--- config.mk ---
export PLATFORM = asap7
export DESIGN_NAME = axi_lite_master_cmd_flat
export DESIGN_NICKNAME = d
export VERILOG_FILES = /design/src/rtl/axi_lite_master_cmd_if.sv /design/src/rtl/axi_lite_master_cmd.sv /design/src/flat_wrapper.sv
export SDC_FILE = /design/constraint.sdc
export NUM_CORES = 1
export LEC_CHECK = 0
export BUFFER_PORTS_ARGS = -buffer_cell BUFx2_ASAP7_75t_R
export CORE_UTILIZATION = 50
export CORNER = WC
export DETAILED_ROUTE_END_ITERATION = 10
export PLACE_DENSITY = 0.79
export SETUP_SLACK_MARGIN = 5.0
export SYNTH_ARGS = -nofsm -noshare
export SYNTH_HDL_FRONTEND = slang
export SYNTH_SLANG_ARGS = --single-unit
--- constraint.sdc ---
# times in ps, capacitances in fF
create_clock -name aclk -period 1120 [get_ports aclk]
set_input_delay 336 -clock aclk [delete_from_list [all_inputs] [get_ports aclk]]
set_output_delay 336 -clock aclk [all_outputs]
set_load 1 [all_outputs]
--- src/rtl/axi_lite_master_cmd_if.sv ---
// AXI4-Lite bus bundle between the command-driven master and an interconnect slave port.
interface axi_lite_master_cmd_if #(
    parameter int unsigned ADDR_W = 32,
    parameter int unsigned DATA_W = 32
);
    localparam int unsigned STRB_W = DATA_W / 8;

    logic              awvalid;
    logic              awready;
    logic [ADDR_W-1:0] awaddr;
    logic [2:0]        awprot;
    logic              wvalid;
    logic              wready;
    logic [DATA_W-1:0] wdata;
    logic [STRB_W-1:0] wstrb;
    logic              bvalid;
    logic              bready;
    logic [1:0]        bresp;
    logic              arvalid;
    logic              arready;
    logic [ADDR_W-1:0] araddr;
    logic [2:0]        arprot;
    logic              rvalid;
    logic              rready;
    logic [DATA_W-1:0] rdata;
    logic [1:0]        rresp;

    modport master (
        output awvalid, awaddr, awprot, wvalid, wdata, wstrb, bready,
               arvalid, araddr, arprot, rready,
        input  awready, wready, bvalid, bresp, arready, rvalid, rdata, rresp
    );

    modport slave (
        input  awvalid, awaddr, awprot, wvalid, wdata, wstrb, bready,
               arvalid, araddr, arprot, rready,
        output awready, wready, bvalid, bresp, arready, rvalid, rdata, rresp
    );
endinterface

--- src/rtl/axi_lite_master_cmd.sv ---
// Single-outstanding AXI4-Lite master fed by a valid/ready command port, with a
// response timeout that drains the late beat before accepting the next command.
module axi_lite_master_cmd #(
    parameter int unsigned ADDR_W  = 32,
    parameter int unsigned DATA_W  = 32,
    parameter int unsigned TIMEOUT = 256
) (
    input  logic                  aclk,
    input  logic                  areset_n,
    input  logic                  cmd_valid,
    output logic                  cmd_ready,
    input  logic                  cmd_write,
    input  logic [ADDR_W-1:0]     cmd_addr,
    input  logic [DATA_W-1:0]     cmd_wdata,
    input  logic [DATA_W/8-1:0]   cmd_wstrb,
    output logic                  rsp_valid,
    input  logic                  rsp_ready,
    output logic [DATA_W-1:0]     rsp_rdata,
    output logic [1:0]            rsp_resp,
    output logic                  rsp_timeout,
    axi_lite_master_cmd_if.master m_axi
);
    localparam int unsigned STRB_W = DATA_W / 8;
    localparam int unsigned CNT_W  = (TIMEOUT > 1) ? $clog2(TIMEOUT) : 1;

    typedef enum logic [2:0] {
        IDLE, WR_ADDR_DATA, WR_RESP, RD_ADDR, RD_DATA, RESP, DRAIN
    } state_e;

    state_e            state_q, state_d;
    logic              cmd_ready_q, cmd_ready_d;
    logic              awvalid_q, awvalid_d;
    logic              wvalid_q, wvalid_d;
    logic              bready_q, bready_d;
    logic              arvalid_q, arvalid_d;
    logic              rready_q, rready_d;
    logic [ADDR_W-1:0] awaddr_q, awaddr_d;
    logic [ADDR_W-1:0] araddr_q, araddr_d;
    logic [DATA_W-1:0] wdata_q, wdata_d;
    logic [STRB_W-1:0] wstrb_q, wstrb_d;
    logic              aw_done_q, aw_done_d;
    logic              w_done_q, w_done_d;
    logic              rsp_valid_q, rsp_valid_d;
    logic [DATA_W-1:0] rsp_rdata_q, rsp_rdata_d;
    logic [1:0]        rsp_resp_q, rsp_resp_d;
    logic              rsp_timeout_q, rsp_timeout_d;
    logic              drain_pending_q, drain_pending_d;
    logic [CNT_W-1:0]  cnt_q, cnt_d;

    logic aw_hs, w_hs, b_hs, ar_hs, r_hs, rsp_hs, timeout_hit, stale_hs;

    assign aw_hs       = awvalid_q && m_axi.awready;
    assign w_hs        = wvalid_q && m_axi.wready;
    assign b_hs        = bready_q && m_axi.bvalid;
    assign ar_hs       = arvalid_q && m_axi.arready;
    assign r_hs        = rready_q && m_axi.rvalid;
    assign rsp_hs      = rsp_valid_q && rsp_ready;
    assign timeout_hit = (TIMEOUT != 0) && (cnt_q == CNT_W'(TIMEOUT - 1));
    assign stale_hs    = drain_pending_q && (b_hs || r_hs);

    // Next-state and next-output logic; every register defaults to holding its value.
    always_comb begin
        state_d         = state_q;
        awvalid_d       = awvalid_q;
        wvalid_d        = wvalid_q;
        bready_d        = bready_q;
        arvalid_d       = arvalid_q;
        rready_d        = rready_q;
        awaddr_d        = awaddr_q;
        araddr_d        = araddr_q;
        wdata_d         = wdata_q;
        wstrb_d         = wstrb_q;
        aw_done_d       = aw_done_q;
        w_done_d        = w_done_q;
        rsp_valid_d     = rsp_valid_q;
        rsp_rdata_d     = rsp_rdata_q;
        rsp_resp_d      = rsp_resp_q;
        rsp_timeout_d   = rsp_timeout_q;
        drain_pending_d = drain_pending_q;
        cnt_d           = cnt_q;

        unique case (state_q)
            IDLE: begin
                if (cmd_valid) begin
                    if (cmd_write) begin
                        awaddr_d  = cmd_addr;
                        wdata_d   = cmd_wdata;
                        wstrb_d   = cmd_wstrb;
                        awvalid_d = 1'b1;
                        wvalid_d  = 1'b1;
                        aw_done_d = 1'b0;
                        w_done_d  = 1'b0;
                        state_d   = WR_ADDR_DATA;
                    end else begin
                        araddr_d  = cmd_addr;
                        arvalid_d = 1'b1;
                        state_d   = RD_ADDR;
                    end
                end
            end
            WR_ADDR_DATA: begin
                if (aw_hs) begin
                    awvalid_d = 1'b0;
                    aw_done_d = 1'b1;
                end
                if (w_hs) begin
                    wvalid_d = 1'b0;
                    w_done_d = 1'b1;
                end
                if ((aw_done_q || aw_hs) && (w_done_q || w_hs)) begin
                    bready_d = 1'b1;
                    cnt_d    = '0;
                    state_d  = WR_RESP;
                end
            end
            WR_RESP: begin
                if (b_hs) begin
                    bready_d      = 1'b0;
                    rsp_valid_d   = 1'b1;
                    rsp_resp_d    = m_axi.bresp;
                    rsp_rdata_d   = '0;
                    rsp_timeout_d = 1'b0;
                    state_d       = RESP;
                end else if (timeout_hit) begin
                    rsp_valid_d     = 1'b1;
                    rsp_resp_d      = 2'b10;
                    rsp_rdata_d     = '0;
                    rsp_timeout_d   = 1'b1;
                    drain_pending_d = 1'b1;
                    state_d         = RESP;
                end else begin
                    cnt_d = cnt_q + CNT_W'(1);
                end
            end
            RD_ADDR: begin
                if (ar_hs) begin
                    arvalid_d = 1'b0;
                    rready_d  = 1'b1;
                    cnt_d     = '0;
                    state_d   = RD_DATA;
                end
            end
            RD_DATA: begin
                if (r_hs) begin
                    rready_d      = 1'b0;
                    rsp_valid_d   = 1'b1;
                    rsp_resp_d    = m_axi.rresp;
                    rsp_rdata_d   = m_axi.rdata;
                    rsp_timeout_d = 1'b0;
                    state_d       = RESP;
                end else if (timeout_hit) begin
                    rsp_valid_d     = 1'b1;
                    rsp_resp_d      = 2'b10;
                    rsp_rdata_d     = '0;
                    rsp_timeout_d   = 1'b1;
                    drain_pending_d = 1'b1;
                    state_d         = RESP;
                end else begin
                    cnt_d = cnt_q + CNT_W'(1);
                end
            end
            RESP: begin
                // A late beat for a timed-out transfer may land while the response waits.
                if (stale_hs) begin
                    bready_d        = 1'b0;
                    rready_d        = 1'b0;
                    drain_pending_d = 1'b0;
                end
                if (rsp_hs) begin
                    rsp_valid_d = 1'b0;
                    state_d     = (drain_pending_q && !stale_hs) ? DRAIN : IDLE;
                end
            end
            DRAIN: begin
                if (b_hs || r_hs) begin
                    bready_d        = 1'b0;
                    rready_d        = 1'b0;
                    drain_pending_d = 1'b0;
                    state_d         = IDLE;
                end
            end
            default: state_d = IDLE;
        endcase

        cmd_ready_d = (state_d == IDLE);
    end

    always_ff @(posedge aclk or negedge areset_n) begin
        if (!areset_n) begin
            state_q         <= IDLE;
            cmd_ready_q     <= 1'b1;
            awvalid_q       <= 1'b0;
            wvalid_q        <= 1'b0;
            bready_q        <= 1'b0;
            arvalid_q       <= 1'b0;
            rready_q        <= 1'b0;
            awaddr_q        <= '0;
            araddr_q        <= '0;
            wdata_q         <= '0;
            wstrb_q         <= '0;
            aw_done_q       <= 1'b0;
            w_done_q        <= 1'b0;
            rsp_valid_q     <= 1'b0;
            rsp_rdata_q     <= '0;
            rsp_resp_q      <= 2'b00;
            rsp_timeout_q   <= 1'b0;
            drain_pending_q <= 1'b0;
            cnt_q           <= '0;
        end else begin
            state_q         <= state_d;
            cmd_ready_q     <= cmd_ready_d;
            awvalid_q       <= awvalid_d;
            wvalid_q        <= wvalid_d;
            bready_q        <= bready_d;
            arvalid_q       <= arvalid_d;
            rready_q        <= rready_d;
            awaddr_q        <= awaddr_d;
            araddr_q        <= araddr_d;
            wdata_q         <= wdata_d;
            wstrb_q         <= wstrb_d;
            aw_done_q       <= aw_done_d;
            w_done_q        <= w_done_d;
            rsp_valid_q     <= rsp_valid_d;
            rsp_rdata_q     <= rsp_rdata_d;
            rsp_resp_q      <= rsp_resp_d;
            rsp_timeout_q   <= rsp_timeout_d;
            drain_pending_q <= drain_pending_d;
            cnt_q           <= cnt_d;
        end
    end

    assign cmd_ready     = cmd_ready_q;
    assign rsp_valid     = rsp_valid_q;
    assign rsp_rdata     = rsp_rdata_q;
    assign rsp_resp      = rsp_resp_q;
    assign rsp_timeout   = rsp_timeout_q;
    assign m_axi.awvalid = awvalid_q;
    assign m_axi.awaddr  = awaddr_q;
    assign m_axi.awprot  = 3'b000;
    assign m_axi.wvalid  = wvalid_q;
    assign m_axi.wdata   = wdata_q;
    assign m_axi.wstrb   = wstrb_q;
    assign m_axi.bready  = bready_q;
    assign m_axi.arvalid = arvalid_q;
    assign m_axi.araddr  = araddr_q;
    assign m_axi.arprot  = 3'b000;
    assign m_axi.rready  = rready_q;
endmodule

--- src/flat_wrapper.sv ---
// flat-port wrapper written by rule: the top's interface ports become plain ports
module axi_lite_master_cmd_flat 
#(
    parameter int unsigned ADDR_W  = 32,
    parameter int unsigned DATA_W  = 32,
    parameter int unsigned TIMEOUT = 256
)
  (aclk, areset_n, cmd_valid, cmd_ready, cmd_write, cmd_addr, cmd_wdata, cmd_wstrb, rsp_valid, rsp_ready, rsp_rdata, rsp_resp, rsp_timeout, m_axi_awvalid, m_axi_awaddr, m_axi_awprot, m_axi_wvalid, m_axi_wdata, m_axi_wstrb, m_axi_bready, m_axi_arvalid, m_axi_araddr, m_axi_arprot, m_axi_rready, m_axi_awready, m_axi_wready, m_axi_bvalid, m_axi_bresp, m_axi_arready, m_axi_rvalid, m_axi_rdata, m_axi_rresp);
  axi_lite_master_cmd_if #(.ADDR_W(ADDR_W), .DATA_W(DATA_W)) m_axi_i ();
  input  logic aclk;
  input  logic areset_n;
  input  logic cmd_valid;
  output logic cmd_ready;
  input  logic cmd_write;
  input  logic [ADDR_W-1:0] cmd_addr;
  input  logic [DATA_W-1:0] cmd_wdata;
  input  logic [DATA_W/8-1:0] cmd_wstrb;
  output logic rsp_valid;
  input  logic rsp_ready;
  output logic [DATA_W-1:0] rsp_rdata;
  output logic [1:0] rsp_resp;
  output logic rsp_timeout;
  output wire logic [$bits(m_axi_i.awvalid)-1:0] m_axi_awvalid;
  output wire logic [$bits(m_axi_i.awaddr)-1:0] m_axi_awaddr;
  output wire logic [$bits(m_axi_i.awprot)-1:0] m_axi_awprot;
  output wire logic [$bits(m_axi_i.wvalid)-1:0] m_axi_wvalid;
  output wire logic [$bits(m_axi_i.wdata)-1:0] m_axi_wdata;
  output wire logic [$bits(m_axi_i.wstrb)-1:0] m_axi_wstrb;
  output wire logic [$bits(m_axi_i.bready)-1:0] m_axi_bready;
  output wire logic [$bits(m_axi_i.arvalid)-1:0] m_axi_arvalid;
  output wire logic [$bits(m_axi_i.araddr)-1:0] m_axi_araddr;
  output wire logic [$bits(m_axi_i.arprot)-1:0] m_axi_arprot;
  output wire logic [$bits(m_axi_i.rready)-1:0] m_axi_rready;
  input wire logic [$bits(m_axi_i.awready)-1:0] m_axi_awready;
  input wire logic [$bits(m_axi_i.wready)-1:0] m_axi_wready;
  input wire logic [$bits(m_axi_i.bvalid)-1:0] m_axi_bvalid;
  input wire logic [$bits(m_axi_i.bresp)-1:0] m_axi_bresp;
  input wire logic [$bits(m_axi_i.arready)-1:0] m_axi_arready;
  input wire logic [$bits(m_axi_i.rvalid)-1:0] m_axi_rvalid;
  input wire logic [$bits(m_axi_i.rdata)-1:0] m_axi_rdata;
  input wire logic [$bits(m_axi_i.rresp)-1:0] m_axi_rresp;
  assign m_axi_awvalid = m_axi_i.awvalid;
  assign m_axi_awaddr = m_axi_i.awaddr;
  assign m_axi_awprot = m_axi_i.awprot;
  assign m_axi_wvalid = m_axi_i.wvalid;
  assign m_axi_wdata = m_axi_i.wdata;
  assign m_axi_wstrb = m_axi_i.wstrb;
  assign m_axi_bready = m_axi_i.bready;
  assign m_axi_arvalid = m_axi_i.arvalid;
  assign m_axi_araddr = m_axi_i.araddr;
  assign m_axi_arprot = m_axi_i.arprot;
  assign m_axi_rready = m_axi_i.rready;
  assign m_axi_i.awready = m_axi_awready;
  assign m_axi_i.wready = m_axi_wready;
  assign m_axi_i.bvalid = m_axi_bvalid;
  assign m_axi_i.bresp = m_axi_bresp;
  assign m_axi_i.arready = m_axi_arready;
  assign m_axi_i.rvalid = m_axi_rvalid;
  assign m_axi_i.rdata = m_axi_rdata;
  assign m_axi_i.rresp = m_axi_rresp;
  axi_lite_master_cmd #(.ADDR_W(ADDR_W), .DATA_W(DATA_W), .TIMEOUT(TIMEOUT)) u_core (.aclk(aclk), .areset_n(areset_n), .cmd_valid(cmd_valid), .cmd_ready(cmd_ready), .cmd_write(cmd_write), .cmd_addr(cmd_addr), .cmd_wdata(cmd_wdata), .cmd_wstrb(cmd_wstrb), .rsp_valid(rsp_valid), .rsp_ready(rsp_ready), .rsp_rdata(rsp_rdata), .rsp_resp(rsp_resp), .rsp_timeout(rsp_timeout), .m_axi(m_axi_i));
endmodule
==> reports/results.ini, run 1 <==
[global_route]
grt_usage=0.1057
grt_first_pass_wirelength_mm=3.628
grt_max_degree=102
grt_overflow=0
grt_pass1_vias=7288

[logic_synthesis]
yosys_register_bits=156
ys_warn_count=1
yosysSeqAreaShare=0.5688
synth_ff_type=DFFASRHQNx1
synth_top_cell_area_share=0.5688
syn_inst=720
yosysTopAreaCell=DFFASRHQNx1
synthTopCellsByArea=DFFASRHQNx1 57%, AO21x1 9.8%, AND3x1 8.8%
avgSynthCellArea_sq_um=0.1444
ys_types=33
syn_area_sq_um=104.0
ys_async_sr_fraction=1.000

[sta]
hold_violations=0
post-route-period-util=0.6141
period_minus_slack_ps=687.8
hold_slack_ps=84.30
tns_ps=0
rsz0062_at_grt=false
worstMarginPinSlew_ps=323.0
setup_viol=0
slew_violations=22
max_clock_freq_mhz=1454
slew_headroom=-0.009529
finalClockSkew_ps=9.186

[final_layout]
multi_input_area_sq_um=33.64
drive_gt1_frac=0.2946
fin_nets=1221
regArea_sq_um=59.14
antenna_cells=0
final_area_sq_um=135.1
area_delta_synth_final_pct=29.97
nFillCells=1098

[clocking]
cts_buffer_depth=2
clk_latency_ps=124
clock_sinks=156
htree_levels=4
cts_tree=built
post-cts-setup-buffers=0
numCtsBuffers=17
cts_resized=0
holdBufCountCts=0
path_clk_slew_ps=25
cts-root-buf=BUFx4

[critical_path]
critical_path_depth=7
path_class=input pin to flip-flop
r2r_cells=7
endpoint_kind=flip-flop
crit_arrival_ps=770
crit_buf_inv=3
critPathRequiredTime_ps=1202
crit_path_max_fanout=101
cp_common_cell=BUFx2
reg2reg_slack_ps=485
slowest_delay_ps=129
crit_chain=BUFx2 -> AND4x1 -> BUFx5 -> NAND2x1 -> BUFx2 -> OR2x2 -> OA21x2
cp_slowest_cell=BUFx2
r2r_start=u_core.state_q[2]
crit_path_start=cmd_valid
startpoint_type=input pin
crit_family=buffers and inverters

[min_path]
hold_path_class=flip-flop to flip-flop
hp-start=u_core.cnt_q[7]
worstHoldPathCells=1

[floorplanning]
row_count=53
start_util=0.5058
coreArea_sq_um=205.5
dieArea_sq_um=269.6
die-width_um=16.42
io-pin-count=262
die_h_um=16.42

[drt]
drt-pass1-iter-count=4
drt-initial-drc-count=204
viasPerCell=6.540
route.detailed.drc=0
drt-wirelength-per-cell_um=1.947
wl_mm=2.387
drtAntennaViolNets=0
routed-via-count=8018

[power_and_ir_drop]
vdd_drop_max_mv=1.347
leakagePower_uw=1.251
comb_power_share=0.420
p_sw_uw=209.3
seqPwrFrac=0.388
power_per_cell_area_mw_per_mm2=4457
p_clk_frac=0.192
switching_share=0.3474
p_int_uw=391.8

[run_status]
violations=max-slew violations
status=finished, violations left

[placement]
hpwl_mm=1.718
io_buffers=255
place.gp.congestion=0.5713
placedInstanceArea_sq_um=129.2

[job]
cap_violations=0

==> final timing paths <==
path,end
worst max-delay path,u_core.m_axi.wdata[22]
worst max register to register,u_core.cnt_q[3]
worst min register to register,u_core.cnt_q[7]
min in group asynchronous,u_core.m_axi.araddr[2]
worst min-delay path,u_core.cnt_q[7]
max in group asynchronous,u_core.m_axi.wdata[29]
==> flip-flops by register name (all words and copies together), names as in the netlist <==
signal / count
u_core.state_q: 3
u_core.rsp_timeout: 1
u_core.aw_done_q: 1
u_core.rsp_resp: 2
u_core.m_axi.arvalid: 1
u_core.rsp_valid: 1
u_core.m_axi.bready: 1
u_core.w_done_q: 1
u_core.m_axi.wstrb: 4
u_core.m_axi.araddr: 32
u_core.m_axi.wdata: 32
u_core.drain_pending_q: 1
u_core.m_axi.wvalid: 1
u_core.m_axi.awaddr: 32
u_core.cnt_q: 8
u_core.rsp_rdata: 32
u_core.cmd_ready: 1
u_core.m_axi.awvalid: 1
u_core.m_axi.rready: 1
==> synth_stat cells, types with 2 or more instances <==
library cell and n:
DFFASRHQNx1 156, OR3x1 12, AND3x1 104, INVx2 3
AND4x1 4, AO22x1 33, AO21x1 116, OR2x2 5
OA21x2 14, BUFx3 5, AO32x1 5, INVx1 155
OR5x1 2, NOR2x1 6, AND2x2 7, AND5x1 2
BUFx6f 3, OA211x2 2, BUFx2 45, NAND2x1 14
OAI21x1 8, OR4x1 8
==> placed cells by master, fill, tap and decap left out, types with 4 or more instances in the layout <==
| cell | Yosys | routed |
|---|---|---|
| AND2x2 | 7 | 7 |
| AND3x1 | 104 | 104 |
| AND4x1 | 4 | 4 |
| AO21x1 | 116 | 116 |
| AO22x1 | 33 | 33 |
| AO32x1 | 5 | 5 |
| BUFx10 | 0 | 16 |
| BUFx2 | 45 | 256 |
| DFFASRHQNx1 | 156 | 156 |
| INVx1 | 155 | 153 |
| INVx2 | 3 | 5 |
| INVx6 | 0 | 4 |
| NAND2x1 | 14 | 14 |
| NOR2x1 | 6 | 6 |
| OA21x2 | 14 | 14 |
| OAI21x1 | 8 | 8 |
| OR2x2 | 5 | 5 |
| OR3x1 | 12 | 12 |
| OR4x1 | 8 | 8 |
| TIEHIx1 | 1 | 156 |
| TIELOx1 | 1 | 6 |
==> final cells by class <==
class,count,area share
Clock buffer,18,0.02622
Clock inverter,14,0.01780
Inverter,158,0.05168
Multi-Input combinational cell,351,0.2489
Sequential cell,156,0.4376
Tap cell,106,0.02287
Tie cell,162,0.05244
Timing Repair Buffer,261,0.1424
==> power by group through the flow <==
| stage | clock network [uW] | registers (uW) | logic (uW) |
|---|---|---|---|
| 3_3_place_gp | 0 | 235 | 251 |
| 4_1_cts | 117 | 234 | 254 |
| 2_1_floorplan | 0 | 230 | 174 |
| 5_1_grt | 121 | 237 | 267 |
| 3_5_place_dp | 0 | 237 | 252 |
| 6_report | 116 | 234 | 253 |
==> routing by layer <==
metal,part of all wire,global-route usage,wire [um]
M3,0.46,0.1927,1088
M4,0.16,0.06040,384
M6,0,0,0
M7,0,0,0
M5,0.058,0.03738,138
M2,0.33,0.2375,776
==> per-stage QoR <==
step,cells,worst slack (ps),total power (uW),utilization
6_report,1226,432.2,602.3,0.6574
5_1_grt,1226,421.9,624.3,0.6574
2_1_floorplan,880,489.6,403.6,-
3_5_place_dp,1194,309.0,488.8,0.6285
4_1_cts,1226,426.1,604.2,0.6574
3_3_place_gp,1194,304.1,486.1,0.6285
==> kinds of logic (layout without fill, tap and decap cells) <==
logic type | after synthesis | after routing | synth area share
AND/OR/NAND/NOR | 167 | 167 | 0.1451
XOR/XNOR | 1 | 1 | 0.001543
flip-flops | 156 | 156 | 0.5688
buffers and inverters | 211 | 451 | 0.1069
other | 2 | 162 | 0.0008414
AO/OA/AOI/OAI | 183 | 183 | 0.1768
(Power assumes the default switching activity.)
==> inputs of run 2 (changes only) <==
Clock period 1120 ps to 670 ps, I/O delays scaled along.
==> reports/results.ini, run 2 (synthesis results as in run 1) <==
[sta]
worstMarginPinSlew_ps=259.8
hold_violations=0
tns_ps=0
max_clock_freq_mhz=1860
hold_slack_ps=82.55
rsz0062_at_grt=false
period_minus_slack_ps=537.7
setup_viol=0
fin_ws_ps=132.3
slew_headroom=0.1882
post-route-period-util=0.8026
slew_violations=0
finalClockSkew_ps=9.072

[drt]
highest_layer=M5
wirelength_m2_um=806
m3_length_mm=1.095
route.m4.wl_um=379
drtAntennaViolNets=0
route.detailed.drc=0
drt-wirelength-per-cell_um=1.964
viasPerCell=6.570
wl_mm=2.420
routed-via-count=8094
drt-initial-drc-count=184
drt-pass1-iter-count=4

[clocking]
clock_sinks=156
htree_levels=4
holdBufCountCts=0
cts-root-buf=BUFx4
cts_resized=0
numCtsBuffers=17
cts_buffer_depth=2
clk_latency_ps=124
path_clk_slew_ps=25
cts_tree=built
post-cts-setup-buffers=0

[final_layout]
fin_nets=1228
final_common_cell=BUFx2
antenna_cells=0
multi_input_area_sq_um=33.64
area_delta_synth_final_pct=29.63
regArea_sq_um=59.14
utilization=0.6557
drive_gt1_frac=0.2984
layout_common_cells=261 x BUFx2, 156 x DFFASRHQNx1, 156 x TIEHIx1
nFillCells=1093

[run_status]
status=finished clean

[power_and_ir_drop]
vdd_drop_max_mv=2.197
p_total_uw=996.4
power_per_cell_area_mw_per_mm2=7393
leakagePower_uw=1.256

[min_path]
hold_path_class=flip-flop to flip-flop
worstHoldPathCells=1
holdPathEnd=u_core.cnt_q[7]
hp-start=u_core.cnt_q[7]

[job]
cap_violations=0

[global_route]
grt_overflow=0
grt_max_degree=94
grt_pass1_vias=7455
grt_first_pass_wirelength_mm=3.748
grt_usage=0.1088

[placement]
dp_slack_ps=104.6
hpwl_mm=1.769
io_buffers=255
place.gp.congestion=0.5779

[critical_path]
reg2reg_to=u_core.rsp_resp[0]
critPathRequiredTime_ps=759
crit_path_max_fanout=33
reg2reg_slack_ps=132
crit_arrival_ps=626
r2r_start=u_core.state_q[2]
endpoint_kind=flip-flop
r2r_cells=5
startpoint_type=flip-flop
path_class=flip-flop to flip-flop

[floorplanning]
coreArea_sq_um=205.5
row_count=53
die_h_um=16.42
dieArea_sq_um=269.6
io-pin-count=262
die-width_um=16.42
start_util=0.5058

## run 2: changes by cell type in the layout (fill, tap and decap cells not counted)
| cell | delta |
|---|---|
| CKINVDCx6p67 | -2 |
| INVx6 | -1 |
| BUFx6f | +3 |
| INVx5 | -2 |
| INVx8 | -1 |
| BUFx3 | +2 |
| CKINVDCx5p33 | -1 |
| BUFx5 | -2 |
| INVx4 | +2 |
| BUFx2 | +5 |
| INVx3 | +3 |
## run 2: how the worst max path moves through the flow
stage | slack [ps] | cells past startpoint | start | endpoint
4_1_cts | 139 | 5 | u_core.state_q[2] | u_core.rsp_resp[0]
5_1_grt | 118 | 5 | u_core.state_q[2] | u_core.rsp_resp[0]
2_1_floorplan | 175 | 7 | m_axi_rvalid | u_core.cnt_q[1]
3_3_place_gp | 106 | 6 | m_axi_rvalid | u_core.rsp_resp[0]
6_report | 132 | 5 | u_core.state_q[2] | u_core.rsp_resp[0]
3_5_place_dp | 105 | 6 | m_axi_rvalid | u_core.rsp_resp[0]
## run 2: stage by stage
step                cells  cell area [sq um]
finish               1232              134.8
global route         1232              134.8
CTS                  1232              134.8
detailed placement   1201              129.8
global placement     1201              129.8
floorplan             880              111.0
## run 2: report_power, final
group | switching, uW | total (uW) | leakage (uW) | internal (uW)
sequential | 39.1 | 388 | 0.341 | 348
clock | 85.7 | 181 | 0.0919 | 95.0
combinational | 217 | 428 | 0.823 | 210
total | 342 | 996 | 1.26 | 653
## run 2: worst max-delay path, stage by stage (launching register included)
cell and delay [ps]:
DFFASRHQNx1 157, INVx1 71, AND5x1 82, BUFx2 89, AO32x1 63, AO32x1 38
## run 2: layout make-up
cell class	count	area share
repair buffers	268	0.1478
inverters	158	0.05182
well taps	106	0.02293
clock inverters	12	0.009736
clock buffers	19	0.02683
flip-flops and latches	156	0.4388
multi-input cells	351	0.2496
tie cells	162	0.05257
## run 2: metal layers
metal	global-route usage	vias to the layer above
M6	0	0
M4	0.05759	162
M7	0	-
M1	-	2969
M2	0.2476	4232
M5	0.03570	0
M3	0.2014	731
